<file path="src/rtl/key_pkg.sv">
// Shared definitions for the push-button debouncer: state encoding,
// default timing parameters and the blink-mode step helper.
package key_pkg;

    localparam int DEBOUNCE_CYC_DEF = 1_000_000;
    localparam int LONG_CYC_DEF     = 50_000_000;

    localparam logic [1:0] ST_IDLE_ENC       = 2'd0;
    localparam logic [1:0] ST_PRESS_FILT_ENC = 2'd1;
    localparam logic [1:0] ST_DOWN_ENC       = 2'd2;
    localparam logic [1:0] ST_REL_FILT_ENC   = 2'd3;

    typedef enum logic [1:0] {
        ST_IDLE       = ST_IDLE_ENC,
        ST_PRESS_FILT = ST_PRESS_FILT_ENC,
        ST_DOWN       = ST_DOWN_ENC,
        ST_REL_FILT   = ST_REL_FILT_ENC
    } key_state_t;

    function automatic logic [1:0] next_mode(input logic [1:0] mode);
        return mode + 2'd1;
    endfunction

endpackage

</file>
<file path="src/rtl/sync_2ff.sv">
// Two-flop synchronizer for a single asynchronous level; the reset value
// is chosen by the instantiator so the output idles at the inactive level.
module sync_2ff #(
    parameter logic RST_VAL = 1'b0
) (
    input  logic clk,
    input  logic rst,
    input  logic d,
    output logic q
);

    logic r_meta;
    logic r_sync;

    always_ff @(posedge clk or posedge rst) begin
        if (rst) begin
            r_meta <= RST_VAL;
            r_sync <= RST_VAL;
        end else begin
            r_meta <= d;
            r_sync <= r_meta;
        end
    end

    assign q = r_sync;

endmodule

</file>
<file path="src/rtl/key_debounce.sv">
// Push-button debouncer with press/release/long-press strobes and a
// 2-bit blink-mode selector stepped by short presses.
//
//   state         | meaning
//   --------------+--------------------------------------------------
//   ST_IDLE       | key released and accepted as released
//   ST_PRESS_FILT | key seen pressed, qualifying it for DEBOUNCE_CYC
//   ST_DOWN       | press accepted, hold counter running toward LONG_CYC
//   ST_REL_FILT   | key seen released, qualifying it; hold counter frozen
module key_debounce
    import key_pkg::*;
#(
    parameter int DEBOUNCE_CYC   = DEBOUNCE_CYC_DEF,
    parameter int LONG_CYC       = LONG_CYC_DEF,
    parameter int KEY_ACTIVE_LOW = 1
) (
    input  logic       clk,
    input  logic       rst,
    input  logic       key_in,
    output logic       key_level,
    output logic       press_pulse,
    output logic       release_pulse,
    output logic       long_pulse,
    output logic [1:0] mode
);

    localparam int FW = $clog2(DEBOUNCE_CYC);
    localparam int HW = $clog2(LONG_CYC);
    localparam logic [FW-1:0] FILT_LAST  = FW'(DEBOUNCE_CYC - 1);
    localparam logic [HW-1:0] HOLD_LAST  = HW'(LONG_CYC - 1);
    localparam logic          IDLE_LEVEL = (KEY_ACTIVE_LOW != 0) ? 1'b1 : 1'b0;

    logic w_key_sync;
    logic w_key_s;

    key_state_t    r_state;
    logic [FW-1:0] r_filt_cnt;
    logic [HW-1:0] r_hold_cnt;
    logic          r_long_done;
    logic          r_key_level;
    logic          r_press;
    logic          r_release;
    logic          r_long;
    logic [1:0]    r_mode;

    sync_2ff #(
        .RST_VAL (IDLE_LEVEL)
    ) u_sync (
        .clk (clk),
        .rst (rst),
        .d   (key_in),
        .q   (w_key_sync)
    );

    assign w_key_s = (KEY_ACTIVE_LOW != 0) ? ~w_key_sync : w_key_sync;

    always_ff @(posedge clk or posedge rst) begin
        if (rst) begin
            r_state     <= ST_IDLE;
            r_filt_cnt  <= '0;
            r_hold_cnt  <= '0;
            r_long_done <= 1'b0;
            r_key_level <= 1'b0;
            r_press     <= 1'b0;
            r_release   <= 1'b0;
            r_long      <= 1'b0;
            r_mode      <= 2'd0;
        end else begin
            r_press   <= 1'b0;
            r_release <= 1'b0;
            r_long    <= 1'b0;

            case (r_state)
                ST_IDLE: begin
                    if (w_key_s) begin
                        r_state    <= ST_PRESS_FILT;
                        r_filt_cnt <= '0;
                    end
                end

                ST_PRESS_FILT: begin
                    if (!w_key_s) begin
                        r_state <= ST_IDLE;
                    end else if (r_filt_cnt == FILT_LAST) begin
                        r_state     <= ST_DOWN;
                        r_press     <= 1'b1;
                        r_key_level <= 1'b1;
                        r_hold_cnt  <= '0;
                        r_long_done <= 1'b0;
                    end else begin
                        r_filt_cnt <= r_filt_cnt + 1'b1;
                    end
                end

                ST_DOWN: begin
                    // Saturated hold counter fires the long strobe once per press.
                    if (r_hold_cnt != HOLD_LAST) begin
                        r_hold_cnt <= r_hold_cnt + 1'b1;
                    end else if (!r_long_done) begin
                        r_long      <= 1'b1;
                        r_long_done <= 1'b1;
                        r_mode      <= 2'd0;
                    end
                    if (!w_key_s) begin
                        r_state    <= ST_REL_FILT;
                        r_filt_cnt <= '0;
                    end
                end

                ST_REL_FILT: begin
                    if (w_key_s) begin
                        r_state <= ST_DOWN;
                    end else if (r_filt_cnt == FILT_LAST) begin
                        r_state     <= ST_IDLE;
                        r_release   <= 1'b1;
                        r_key_level <= 1'b0;
                        if (!r_long_done) begin
                            r_mode <= next_mode(r_mode);
                        end
                    end else begin
                        r_filt_cnt <= r_filt_cnt + 1'b1;
                    end
                end

                default: begin
                    r_state <= ST_IDLE;
                end
            endcase
        end
    end

    assign key_level     = r_key_level;
    assign press_pulse   = r_press;
    assign release_pulse = r_release;
    assign long_pulse    = r_long;
    assign mode          = r_mode;

endmodule

</file>
<file path="config.mk">
export PLATFORM = ihp-sg13g2
export DESIGN_NAME = key_debounce
export DESIGN_NICKNAME = d
export VERILOG_FILES = /design/src/rtl/key_pkg.sv /design/src/rtl/sync_2ff.sv /design/src/rtl/key_debounce.sv
export SDC_FILE = /design/constraint.sdc
export NUM_CORES = 1
export LEC_CHECK = 0
export ABC_AREA = 1
export BUFFER_PORTS_ARGS = -buffer_cell sg13g2_buf_2
export CAP_MARGIN = 20
export CORE_UTILIZATION = 59
export DETAILED_ROUTE_END_ITERATION = 6
export GPL_ROUTABILITY_DRIVEN = 0
export PLACE_DENSITY = 0.83
export SYNTH_ARGS = -nofsm -noshare
export SYNTH_HDL_FRONTEND = slang
export SYNTH_HIERARCHICAL = 1
export SYNTH_SLANG_ARGS = --single-unit
export TNS_END_PERCENT = 5
</file>
<file path="constraint.sdc">
create_clock -name clk -period 5.36 [get_ports clk]
set_clock_uncertainty 0.15 [all_clocks]
set_input_delay 1.072 -clock clk [delete_from_list [all_inputs] [get_ports clk]]
set_output_delay 1.072 -clock clk [all_outputs]
set_load 0.02 [all_outputs]
</file>
==> results of run 1 <==
-- flip-flops by register name, indices dropped and copies added, names as in the netlist --
register	count
r_hold_cnt	26
r_filt_cnt	20
mode	2
r_state	2
key_level	1
long_pulse	1
press_pulse	1
r_long_done	1
release_pulse	1
u_sync/q	1
u_sync/r_meta	1
-- through the flow --
stage	utilization (%)	worst slack [ns]	instance area [µm²]	instances	hold WS [ns]
4_1_cts	68.6	3.10	5830	401	0.0454
3_5_place_dp	63.6	3.13	5400	377	0.0369
3_3_place_gp	63.6	3.25	5400	377	0.0341
6_report	68.6	3.09	5830	401	0.0437
2_1_floorplan	-	2.97	5240	357	0.0336
5_1_grt	68.6	2.87	5830	401	0.0485
-- routing by layer --
| layer | global-route usage [%] | vias up |
|---|---|---|
| Metal1 | - | 1307 |
| Metal2 | 19.3 | 1103 |
| Metal3 | 10.4 | 69 |
| Metal4 | 0 | 2 |
| Metal5 | 0 | - |
-- cell families (layout without fill, tap and decap cells) --
group / Yosys count / count (layout) / synth area share [%]
DFF: 57 / 57 / 53.3
AOI/OAI and AO/OA: 60 / 60 / 10.7
buffers and inverters: 68 / 112 / 7.44
and+or+nand+nor: 169 / 169 / 27.7
xor gates and xnor gates: 3 / 3 / 0.831
-- cells in the mapped netlist --
| cell type | count |
|---|---|
| nand3b_1 | 3 |
| nand2_1 | 65 |
| inv_2 | 5 |
| nor2b_1 | 1 |
| a21oi_1 | 21 |
| dfrbpq_1 | 57 |
| nor3_1 | 6 |
| a22oi_1 | 5 |
| nor2_1 | 29 |
| nor4_1 | 7 |
| xor2_1 | 1 |
| nand4_1 | 13 |
| nand3_1 | 32 |
| o21ai_1 | 32 |
| inv_1 | 58 |
| xnor2_1 | 2 |
| buf_2 | 1 |
| nor2_2 | 2 |
| a21o_1 | 2 |
| nor3_2 | 5 |
| nand2b_1 | 4 |
| nand2_2 | 2 |
| buf_1 | 4 |
-- placed cells by master (no fill, tap or decap), types with 3 or more instances in the layout --
cell type,count
a22oi_1,5
nand2_1,65
inv_2,5
inv_1,65
nand4_1,13
nand3_1,32
nand3b_1,3
nor4_1,7
o21ai_1,32
nor3_1,6
nor3_2,5
buf_1,17
nand2b_1,4
a21oi_1,21
dfrbpq_1,57
buf_8,16
nor2_1,29
buf_2,8
-- worst paths after layout --
check	end	slack (ns)	start	depth (start not counted)
min in group asynchronous	u_sync/r_meta$_DFF_PP1_	0.81	rst	2
min	u_sync/q$_DFF_PP1_	0.04	u_sync/r_meta$_DFF_PP1_	0
max reg2reg	r_hold_cnt[8]$_DFFE_PP0P_	3.09	r_filt_cnt[0]$_DFFE_PP0P_	14
min reg2reg	u_sync/q$_DFF_PP1_	0.04	u_sync/r_meta$_DFF_PP1_	0
max	r_hold_cnt[8]$_DFFE_PP0P_	3.09	r_filt_cnt[0]$_DFFE_PP0P_	14
max in group asynchronous	r_hold_cnt[23]$_DFFE_PP0P_	3.67	rst	4
-- critical path: cells and delay by family, from the launching register on --
| family | cells | cell delay (ns) |
|---|---|---|
| AND/OR/NAND/NOR | 10 | 1.27 |
| flip-flops | 1 | 0.19 |
| AO/OA/AOI/OAI | 1 | 0.07 |
| buffers and inverters | 3 | 0.46 |
-- area by class of cell --
type                    count  area, µm²
clock inverters             7       38.1
clock buffers              17        392
multi-input cells         232       2060
flip-flops and latches     57       2790
fillers                   392       2660
repair buffers             25        196
inverters                  63        352
-- power by group through the flow --
| stage | Sequential, mW | Combinational (mW) | Clock (mW) |
|---|---|---|---|
| final | 0.605 | 0.0722 | 0.348 |
| after global routing | 0.605 | 0.0843 | 0.373 |
| after CTS | 0.604 | 0.0731 | 0.355 |
| after detailed placement | 0.610 | 0.0721 | 0 |
| after global placement | 0.609 | 0.0683 | 0 |
| after floorplan | 0.607 | 0.0502 | 0 |
==> qor.yml, run 1 <==
power:
  p_comb_share_pct: 7.1
  p_sw_uw: 181
  finalPower_mw: 1.02
  p_leak_nw: 199
  pwr-share-clk_pct: 34.0
  ir_worst_vdd_v: 0.00180
  seq_power_share_pct: 59.0
  p_per_area_mw_per_mm2: 176
  p_int_uw: 843
  swShare_pct: 17.7
routing:
  drt_iter0_drc: 198
  wl_metal2_mm: 4.24
  wl_metal4_um: 457
  detail-route-antenna-nets: 0
  drc: 0
  dr.pass1.iters: 4
  routed_wl_mm: 7.92
  metal3WireLength_mm: 3.20
  highest_layer: "Metal5"
  avgViaCountPerCell: 6.19
  wl_per_cell_um: 19.8
  vias: 2481
floorplanning:
  die_width_um: 129
  die_area_mm2: 0.0167
  placementRows: 24
  core_mm2: 0.00849
  taps: 0
  start_util_pct: 61.7
  ios: 9
  die_h_um: 129
sta:
  max-slew-margin-rel_pct: 89.6
  drv_slew: 0
  finalSetupViolCount: 0
  max_freq_mhz: 440
  period_needed_ns: 2.27
  min_period_over_period_pct: 42.4
  tns_ns: 0
  rsz0062_at_grt: "false"
  drv_fanout: 1
  worst_slew_pin_slew_ns: 0.261
  hold_violations: 0
clock_tree:
  clk_pin_slew_ns: 0.03
  cts_root_buf: "buf_4"
  cts_hold_buf: 0
  cts_max_path_buffers: 2
  htreeDepth: 4
  clock_sinks: 57
  postCtsSetupBuffers: 0
  cts_inserted_buffers: 17
  cts_resized: 0
  clk_latency_ns: 0.32
  cts_tree: "built"
worst_setup_path:
  cp.required_ns: 5.41
  max_stage_delay_ns: 0.20
  cpMostUsedCell: "nand2_1"
  start_kind: "register"
  slowest_stage: "nand2_1"
  worstPathArrival_ns: 2.32
  crit_fanout: 8
  critical_path_class: "reg2reg"
  endpoint_kind: "register"
  path_cells: "nand2_1, nor2_1, nand2_1, nor2_1, nand2_2, nor4_1, nand2_1, nor2_2, nor2_2, inv_2, buf_1, buf_1, nand2_1, a22oi_1"
min_path:
  hold_class: "reg2reg"
synth:
  synth-seq-cells: 57
  synth-seq-area-share_pct: 53.3
  netlist_instances: 357
  synth_nets: 360
  synth_top_cell_area_share_pct: 53.3
  synth_area_leader_cell: "dfrbpq_1"
  synth_area_mm2: 0.00524
  synth_warnings: 4
  synth_area_per_cell_um2: 14.7
  synth_cell_types: 23
  synthTopCellsByArea: "dfrbpq_1 (53%), nand2_1 (9.0%), inv_1 (6.0%)"
outcome:
  outcome: "finished with violations"
  violations: "fanout limit"
grt:
  grt_start_max_net_pins: 17
  grt_pass1_wl_mm: 13.3
  grt-ovfl-total: 0
  grt_use_total_pct: 7.17
  antenna_found_initial: 0
  grt_pass1_vias: 2359
finish:
  syn2layout_area_growth_pct: 11.2
  antenna_cells: 0
  fin_nets: 399
  drive_gt1_share_pct: 9.73
placed_design:
  dpl.hpwl_mm: 5.86
  port_buffers: 8
flow_run:
  maxCapViolations: 0
No activity file was read; power rests on OpenSTA's default activity.
==> run 2: changes to the inputs <==
--- a/config.mk
+++ b/config.mk
@@ -8,10 +8,10 @@
 export ABC_AREA = 1
 export BUFFER_PORTS_ARGS = -buffer_cell sg13g2_buf_2
 export CAP_MARGIN = 20
-export CORE_UTILIZATION = 59
+export CORE_UTILIZATION = 55
 export DETAILED_ROUTE_END_ITERATION = 6
 export GPL_ROUTABILITY_DRIVEN = 0
-export PLACE_DENSITY = 0.83
+export PLACE_DENSITY = 0.82
 export SYNTH_ARGS = -nofsm -noshare
 export SYNTH_HDL_FRONTEND = slang
 export SYNTH_HIERARCHICAL = 1
==> constraint.sdc (replaced) <==
create_clock -name clk -period 1.95 [get_ports clk]
set_clock_uncertainty 0.15 [all_clocks]
set_input_delay 0.39 -clock clk [delete_from_list [all_inputs] [get_ports clk]]
set_output_delay 0.39 -clock clk [all_outputs]
set_load 0.02 [all_outputs]
==> qor.yml, run 2 (synthesized netlist as in run 1, its figures left out) <==
clock_tree:
  cts_max_path_buffers: 2  # unchanged
  clk_latency_ns: 0.32  # about the same
  clock_sinks: 57  # unchanged
  cts_tree: "built"  # unchanged
  clk_pin_slew_ns: 0.03  # about the same
  cts_root_buf: "buf_4"  # unchanged
  cts_inserted_buffers: 17  # unchanged
  htreeDepth: 4  # unchanged
grt:
  grt-ovfl-total: 0  # unchanged
  grt_pass1_vias: 2448  # was 2,359
  antenna_found_initial: 0  # unchanged
  grt_start_max_net_pins: 17  # unchanged
  grt_use_total_pct: 6.60  # was 7.17%
  grt_pass1_wl_mm: 13.4  # was 13.3 mm
finish:
  final_common_cell: "inv_1"
  largest_reg_flops: 26  # unchanged
  antenna_cells: 0  # unchanged
  layout_common_cells: "inv_1 (65), nand2_1 (59), dfrbpq_1 (55), buf_1 (33)"  # was inv_1 (65), nand2_1 (65), dfrbpq_1 (57), nand3_1 (32), o21ai_1 (32)
  largest_register: "r_hold_cnt"  # unchanged
  drive_gt1_share_pct: 13.9  # was 9.73%
  top_regs: "r_hold_cnt x26, r_filt_cnt x20"  # unchanged
  syn2layout_area_growth_pct: 15.9  # was 11.2%
  design_area_mm2: 0.00607  # was 0.00583 mm²
  fin_nets: 421  # was 399
worst_setup_path:
  r2r-end: "r_hold_cnt[25]$_DFFE_PP0P_"  # was r_hold_cnt[8]$_DFFE_PP0P_
  cp.required_ns: 2.00  # was 5.41 ns
  cpLargestDelayFamily: "simple AND/OR/NAND/NOR gates"  # unchanged
  worst-r2r-setup-slack_ns: 0.02  # was 3.09 ns
  critical_path_class: "reg2reg"  # unchanged
  r2r_start: "r_hold_cnt[0]$_DFFE_PP0P_"  # was r_filt_cnt[0]$_DFFE_PP0P_
  worstPathArrival_ns: 1.99  # was 2.32 ns
  max_stage_delay_ns: 0.23  # was 0.20 ns
  slowest_stage: "nand4_1"  # was nand2_1
  crit_fanout: 5  # was 8
  start_kind: "register"  # unchanged
  path_cells: "nand2_2, nor3_2, nand4_1, nor3_2, nand4_1, nor3_2, nand4_1, nor3_2, nand3_1, nand2_1"  # was nand2_1, nor2_1, nand2_1, nor2_1, nand2_2, nor4_1, nand2_1, nor2_2, nor2_2, inv_2, buf_1, buf_1, nand2_1, a22oi_1
  cp_num_buf_inv: 0  # was 3
  cpMostUsedCell: "nor3_2"  # was nand2_1
  rr_worst_depth: 10  # was 14
  endpoint_kind: "register"  # unchanged
floorplanning:
  placementRows: 25  # was 24
  ios: 9  # unchanged
  die_h_um: 133  # was 129 µm
  start_util_pct: 57.2  # was 61.7%
  core_mm2: 0.00916  # was 0.00849 mm²
  die_area_mm2: 0.0176  # was 0.0167 mm²
  die_width_um: 133  # was 129 µm
  taps: 0  # unchanged
placed_design:
  port_buffers: 8  # unchanged
  pre_cts_ws_ns: 0.00674  # was 3.13 ns
  dpl.hpwl_mm: 5.69  # was 5.86 mm
  place_area_mm2: 0.00549  # was 0.00540 mm²
min_path:
  hold_class: "reg2reg"  # unchanged
  min_from: "u_sync/r_meta$_DFF_PP1_"  # unchanged
  hold_end: "u_sync/q$_DFF_PP1_"  # unchanged
  hold_depth: 0  # unchanged
outcome:
  outcome: "finished with violations"  # unchanged
  violations: "fanout limit"  # unchanged
sta:
  max_freq_mhz: 517  # was 440 MHz
  drv_fanout: 1  # unchanged
  setup_slack_ns: 0.0155  # was 3.09 ns
  min_period_over_period_pct: 99.2  # was 42.4%
  period_needed_ns: 1.93  # was 2.27 ns
  finalSetupViolCount: 0  # unchanged
  drv_slew: 0  # unchanged
  hold_violations: 0  # unchanged
  rsz0062_at_grt: "true"  # was false
  max-slew-margin-rel_pct: 90.6  # was 89.6%
  worst_slew_pin_slew_ns: 0.235  # was 0.261 ns
routing:
  routed_wl_mm: 7.91  # was 7.92 mm
  dr.pass1.iters: 4  # unchanged
  vias: 2521  # was 2,481
  wl_per_cell_um: 18.7  # was 19.8 µm
  drt_iter0_drc: 174  # was 198
  detail-route-antenna-nets: 0  # unchanged
  drc: 0  # unchanged
  avgViaCountPerCell: 5.96  # was 6.19
power:
  ir_worst_vdd_v: 0.00415  # was 0.00180 V
  p_leak_nw: 229  # was 199 nW
  p_per_area_mw_per_mm2: 463  # was 176 mW/mm²
flow_run:
  maxCapViolations: 0  # unchanged
run 2: metrics by stage:
stage | cells | hold WS, ns | utilization [%] | total power [mW] | setup TNS [ns]
floorplan | 357 | 0.0336 | - | 1.81 | 0
global placement | 387 | 0.0364 | 59.9 | 1.87 | 0
detailed placement | 387 | 0.0374 | 59.9 | 1.87 | 0
CTS | 411 | 0.00821 | 64.7 | 2.83 | 0
global route | 423 | 0.0556 | 66.3 | 2.92 | -0.396
finish | 423 | 0.0452 | 66.3 | 2.81 | 0
run 2: area by class of cell:
class	count	area [µm²]
multi-input cells	232	2110
inverters	63	352
clock inverters	7	38.1
fillers	439	3090
flip-flops and latches	57	2800
repair buffers	47	385
clock buffers	17	392
run 2: timing repair:
item / CTS / global route
endpoints found under the hold margin: 0 / 1
resized for setup: 1 / 14
setup buffers: 0 / 11
hold buffers: 0 / 1
endpoints found under the setup margin: 1 / 27
pin swaps: 0 / 13
run 2: where the power goes:
part	internal, mW	switching (mW)	total [mW]
registers	1.64	0.0171	1.66
logic	0.0580	0.143	0.201
clock network	0.626	0.326	0.952
total	2.33	0.486	2.81
run 2: worst max-delay path by stage:
stage                                         start                          to  slack, ns  depth (start not counted)
after floorplan           r_hold_cnt[0]$_DFFE_PP0P_  r_hold_cnt[25]$_DFFE_PP0P_       0.21                         11
after global placement    r_filt_cnt[0]$_DFFE_PP0P_  r_filt_cnt[19]$_DFFE_PP0P_       0.14                         14
after detailed placement  r_filt_cnt[0]$_DFFE_PP0P_  r_filt_cnt[19]$_DFFE_PP0P_      0.007                         14
after CTS                 r_filt_cnt[0]$_DFFE_PP0P_  r_filt_cnt[16]$_DFFE_PP0P_       0.01                         15
after global routing      r_hold_cnt[0]$_DFFE_PP0P_  r_hold_cnt[25]$_DFFE_PP0P_      -0.12                         10
final                     r_hold_cnt[0]$_DFFE_PP0P_  r_hold_cnt[25]$_DFFE_PP0P_       0.02                         10
run 2: routing by layer:
layer / share of wire, % / GRT usage, % / vias to the layer above / routed length (µm)
Metal1: - / - / 1354 / -
Metal2: 57 / 17.4 / 1089 / 4520
Metal3: 38 / 9.97 / 76 / 3040
Metal4: 4.2 / 0 / 2 / 336
Metal5: 0.21 / 0 / - / 17
==> run 3: changes to the inputs <==
--- a/config.mk
+++ b/config.mk
@@ -12,6 +12,7 @@
 export DETAILED_ROUTE_END_ITERATION = 6
 export GPL_ROUTABILITY_DRIVEN = 0
 export PLACE_DENSITY = 0.82
+export SETUP_SLACK_MARGIN = 0.05
 export SYNTH_ARGS = -nofsm -noshare
 export SYNTH_HDL_FRONTEND = slang
 export SYNTH_HIERARCHICAL = 1
==> qor.yml, run 3 (synthesized netlist as in run 1, its figures left out) <==
clock_tree:
  cts_max_path_buffers: 2  # unchanged
  clk_latency_ns: 0.32  # about the same
  cts_tree: "built"  # unchanged
  htreeDepth: 4  # unchanged
  clock_sinks: 57  # unchanged
  cts_inserted_buffers: 17  # unchanged
  cts_root_buf: "buf_4"  # unchanged
  clk_pin_slew_ns: 0.03  # about the same
sta:
  setup_slack_ns: 0.00333  # was 0.0155 ns
  drv_slew: 0  # unchanged
  hold_violations: 0  # unchanged
  max_freq_mhz: 514  # was 517 MHz
  period_needed_ns: 1.95  # was 1.93 ns
  drv_fanout: 1  # unchanged
  worst_slew_pin_slew_ns: 0.230  # was 0.235 ns
  finalSetupViolCount: 0  # unchanged
  min_period_over_period_pct: 99.8  # was 99.2%
  rsz0062_at_grt: "true"  # unchanged
  max-slew-margin-rel_pct: 90.8  # was 90.6%
min_path:
  hold_depth: 0  # unchanged
  hold_class: "reg2reg"  # unchanged
  hold_end: "u_sync/q$_DFF_PP1_"  # unchanged
  min_from: "u_sync/r_meta$_DFF_PP1_"  # unchanged
worst_setup_path:
  worstPathArrival_ns: 2.00  # was 1.99 ns
  start_kind: "register"  # unchanged
  endpoint_kind: "register"  # unchanged
  critical_path_class: "reg2reg"  # unchanged
  r2r-end: "r_hold_cnt[25]$_DFFE_PP0P_"  # unchanged
  rr_worst_depth: 10  # unchanged
  worst-r2r-setup-slack_ns: 0.003  # was 0.02 ns
  cp.required_ns: 2.01  # was 2.00 ns
  crit_fanout: 5  # unchanged
  r2r_start: "r_hold_cnt[0]$_DFFE_PP0P_"  # unchanged
  critPathLaunch: "r_hold_cnt[0]$_DFFE_PP0P_"  # unchanged
finish:
  utilization_pct: 66.7  # was 66.3%
  final_common_cell: "inv_1"  # unchanged
  final_cells: 423  # unchanged
  design_area_mm2: 0.00611  # was 0.00607 mm²
  drive_gt1_share_pct: 15.4  # was 13.9%
  syn2layout_area_growth_pct: 16.6  # was 15.9%
  antenna_cells: 0  # unchanged
  largest_reg_flops: 26  # unchanged
  layout_common_cells: "inv_1 (65), nand2_1 (57), dfrbpq_1 (55), buf_1 (33)"  # was inv_1 (65), nand2_1 (59), dfrbpq_1 (55), buf_1 (33)
  top_regs: "r_hold_cnt x26, r_filt_cnt x20"  # unchanged
  fillers: 434  # was 439
  largest_register: "r_hold_cnt"  # unchanged
  fin_nets: 421  # unchanged
placed_design:
  dpl.hpwl_mm: 5.69  # unchanged
  place_area_mm2: 0.00549  # unchanged
  pre_cts_ws_ns: 0.00674  # unchanged
  dp_cells: 387  # unchanged
  port_buffers: 8  # unchanged
grt:
  grt_pass1_wl_mm: 13.4  # unchanged
  grt-ovfl-total: 0  # unchanged
  grt_pass1_vias: 2448  # unchanged
  antenna_found_initial: 0  # unchanged
  grt_start_max_net_pins: 17  # unchanged
  grt_use_total_pct: 6.60  # unchanged
outcome:
  violations: "fanout limit"  # unchanged
  outcome: "finished with violations"  # unchanged
floorplanning:
  core_mm2: 0.00916  # unchanged
  taps: 0  # unchanged
  start_util_pct: 57.2  # unchanged
  die_h_um: 133  # unchanged
  ios: 9  # unchanged
  placementRows: 25  # unchanged
  die_area_mm2: 0.0176  # unchanged
  die_width_um: 133  # unchanged
routing:
  avgViaCountPerCell: 6.04  # was 5.96
  drc: 0  # unchanged
  drt_iter0_drc: 200  # was 174
  dr.pass1.iters: 4  # unchanged
  vias: 2554  # was 2,521
  routed_wl_mm: 8.15  # was 7.91 mm
  detail-route-antenna-nets: 0  # unchanged
  wl_per_cell_um: 19.3  # was 18.7 µm
power:
  p_per_area_mw_per_mm2: 461  # was 463 mW/mm²
  ir_worst_vdd_v: 0.00415  # about the same
  p_leak_nw: 227  # was 229 nW
  finalPower_mw: 2.82  # was 2.81 mW
flow_run:
  maxCapViolations: 0  # unchanged
-- run 3: repair_timing --
action,CTS,global route
gates cloned,0,0
hold buffers,0,1
setup buffers,0,11
pin swaps,0,15
endpoints found under the hold margin,0,1
endpoints found under the setup margin,4,26
gates resized for setup,2,19
-- run 3: worst max path at each step --
| stage | to | slack (ns) |
|---|---|---|
| floorplan | r_hold_cnt[25]$_DFFE_PP0P_ | 0.21 |
| global placement | r_filt_cnt[19]$_DFFE_PP0P_ | 0.14 |
| detailed placement | r_filt_cnt[19]$_DFFE_PP0P_ | 0.007 |
| CTS | r_filt_cnt[16]$_DFFE_PP0P_ | 0.06 |
| global route | r_hold_cnt[25]$_DFFE_PP0P_ | -0.13 |
| finish | r_hold_cnt[25]$_DFFE_PP0P_ | 0.003 |
-- run 3: through the flow --
| stage | TNS, ns | hold WS [ns] |
|---|---|---|
| after global placement | 0 | 0.0364 |
| after global routing | -0.373 | 0.0556 |
| after floorplan | 0 | 0.0336 |
| after detailed placement | 0 | 0.0374 |
| final | 0 | 0.0443 |
| after CTS | 0 | 0.00821 |
-- run 3: power by group --
part	switching, mW	internal (mW)
Sequential	0.0203	1.64
Combinational	0.144	0.0589
Clock	0.328	0.626
-- run 3: cell type report --
class / count / area [µm²] / share of cell area (%)
multi-input cells: 232 / 2150 / 35.2
repair buffers: 47 / 385 / 6.29
flip-flops and latches: 57 / 2800 / 45.8
clock buffers: 17 / 392 / 6.41
clock inverters: 7 / 38.1 / 0.624
inverters: 63 / 352 / 5.76
-- run 3: routing by layer --
| layer | wire length [µm] | share of wire (%) | track usage, % | up-vias |
|---|---|---|---|---|
| Metal1 | - | - | - | 1354 |
| Metal2 | 4610 | 57 | 17.4 | 1112 |
| Metal3 | 3170 | 39 | 9.97 | 88 |
| Metal4 | 365 | 4.5 | 0 | 0 |
| Metal5 | 0 | 0 | 0 | - |
-- run 3: worst max-delay path, cell delays in order, from the launching register on --
cell and delay [ns]:
dfrbpq_2 0.19, nand2_2 0.07, nor3_2 0.11, nand4_1 0.18, nor3_2 0.16, nand4_1 0.20
nor3_2 0.19, nand4_1 0.23, nor3_2 0.16, nand3_1 0.13, nand2_1 0.05
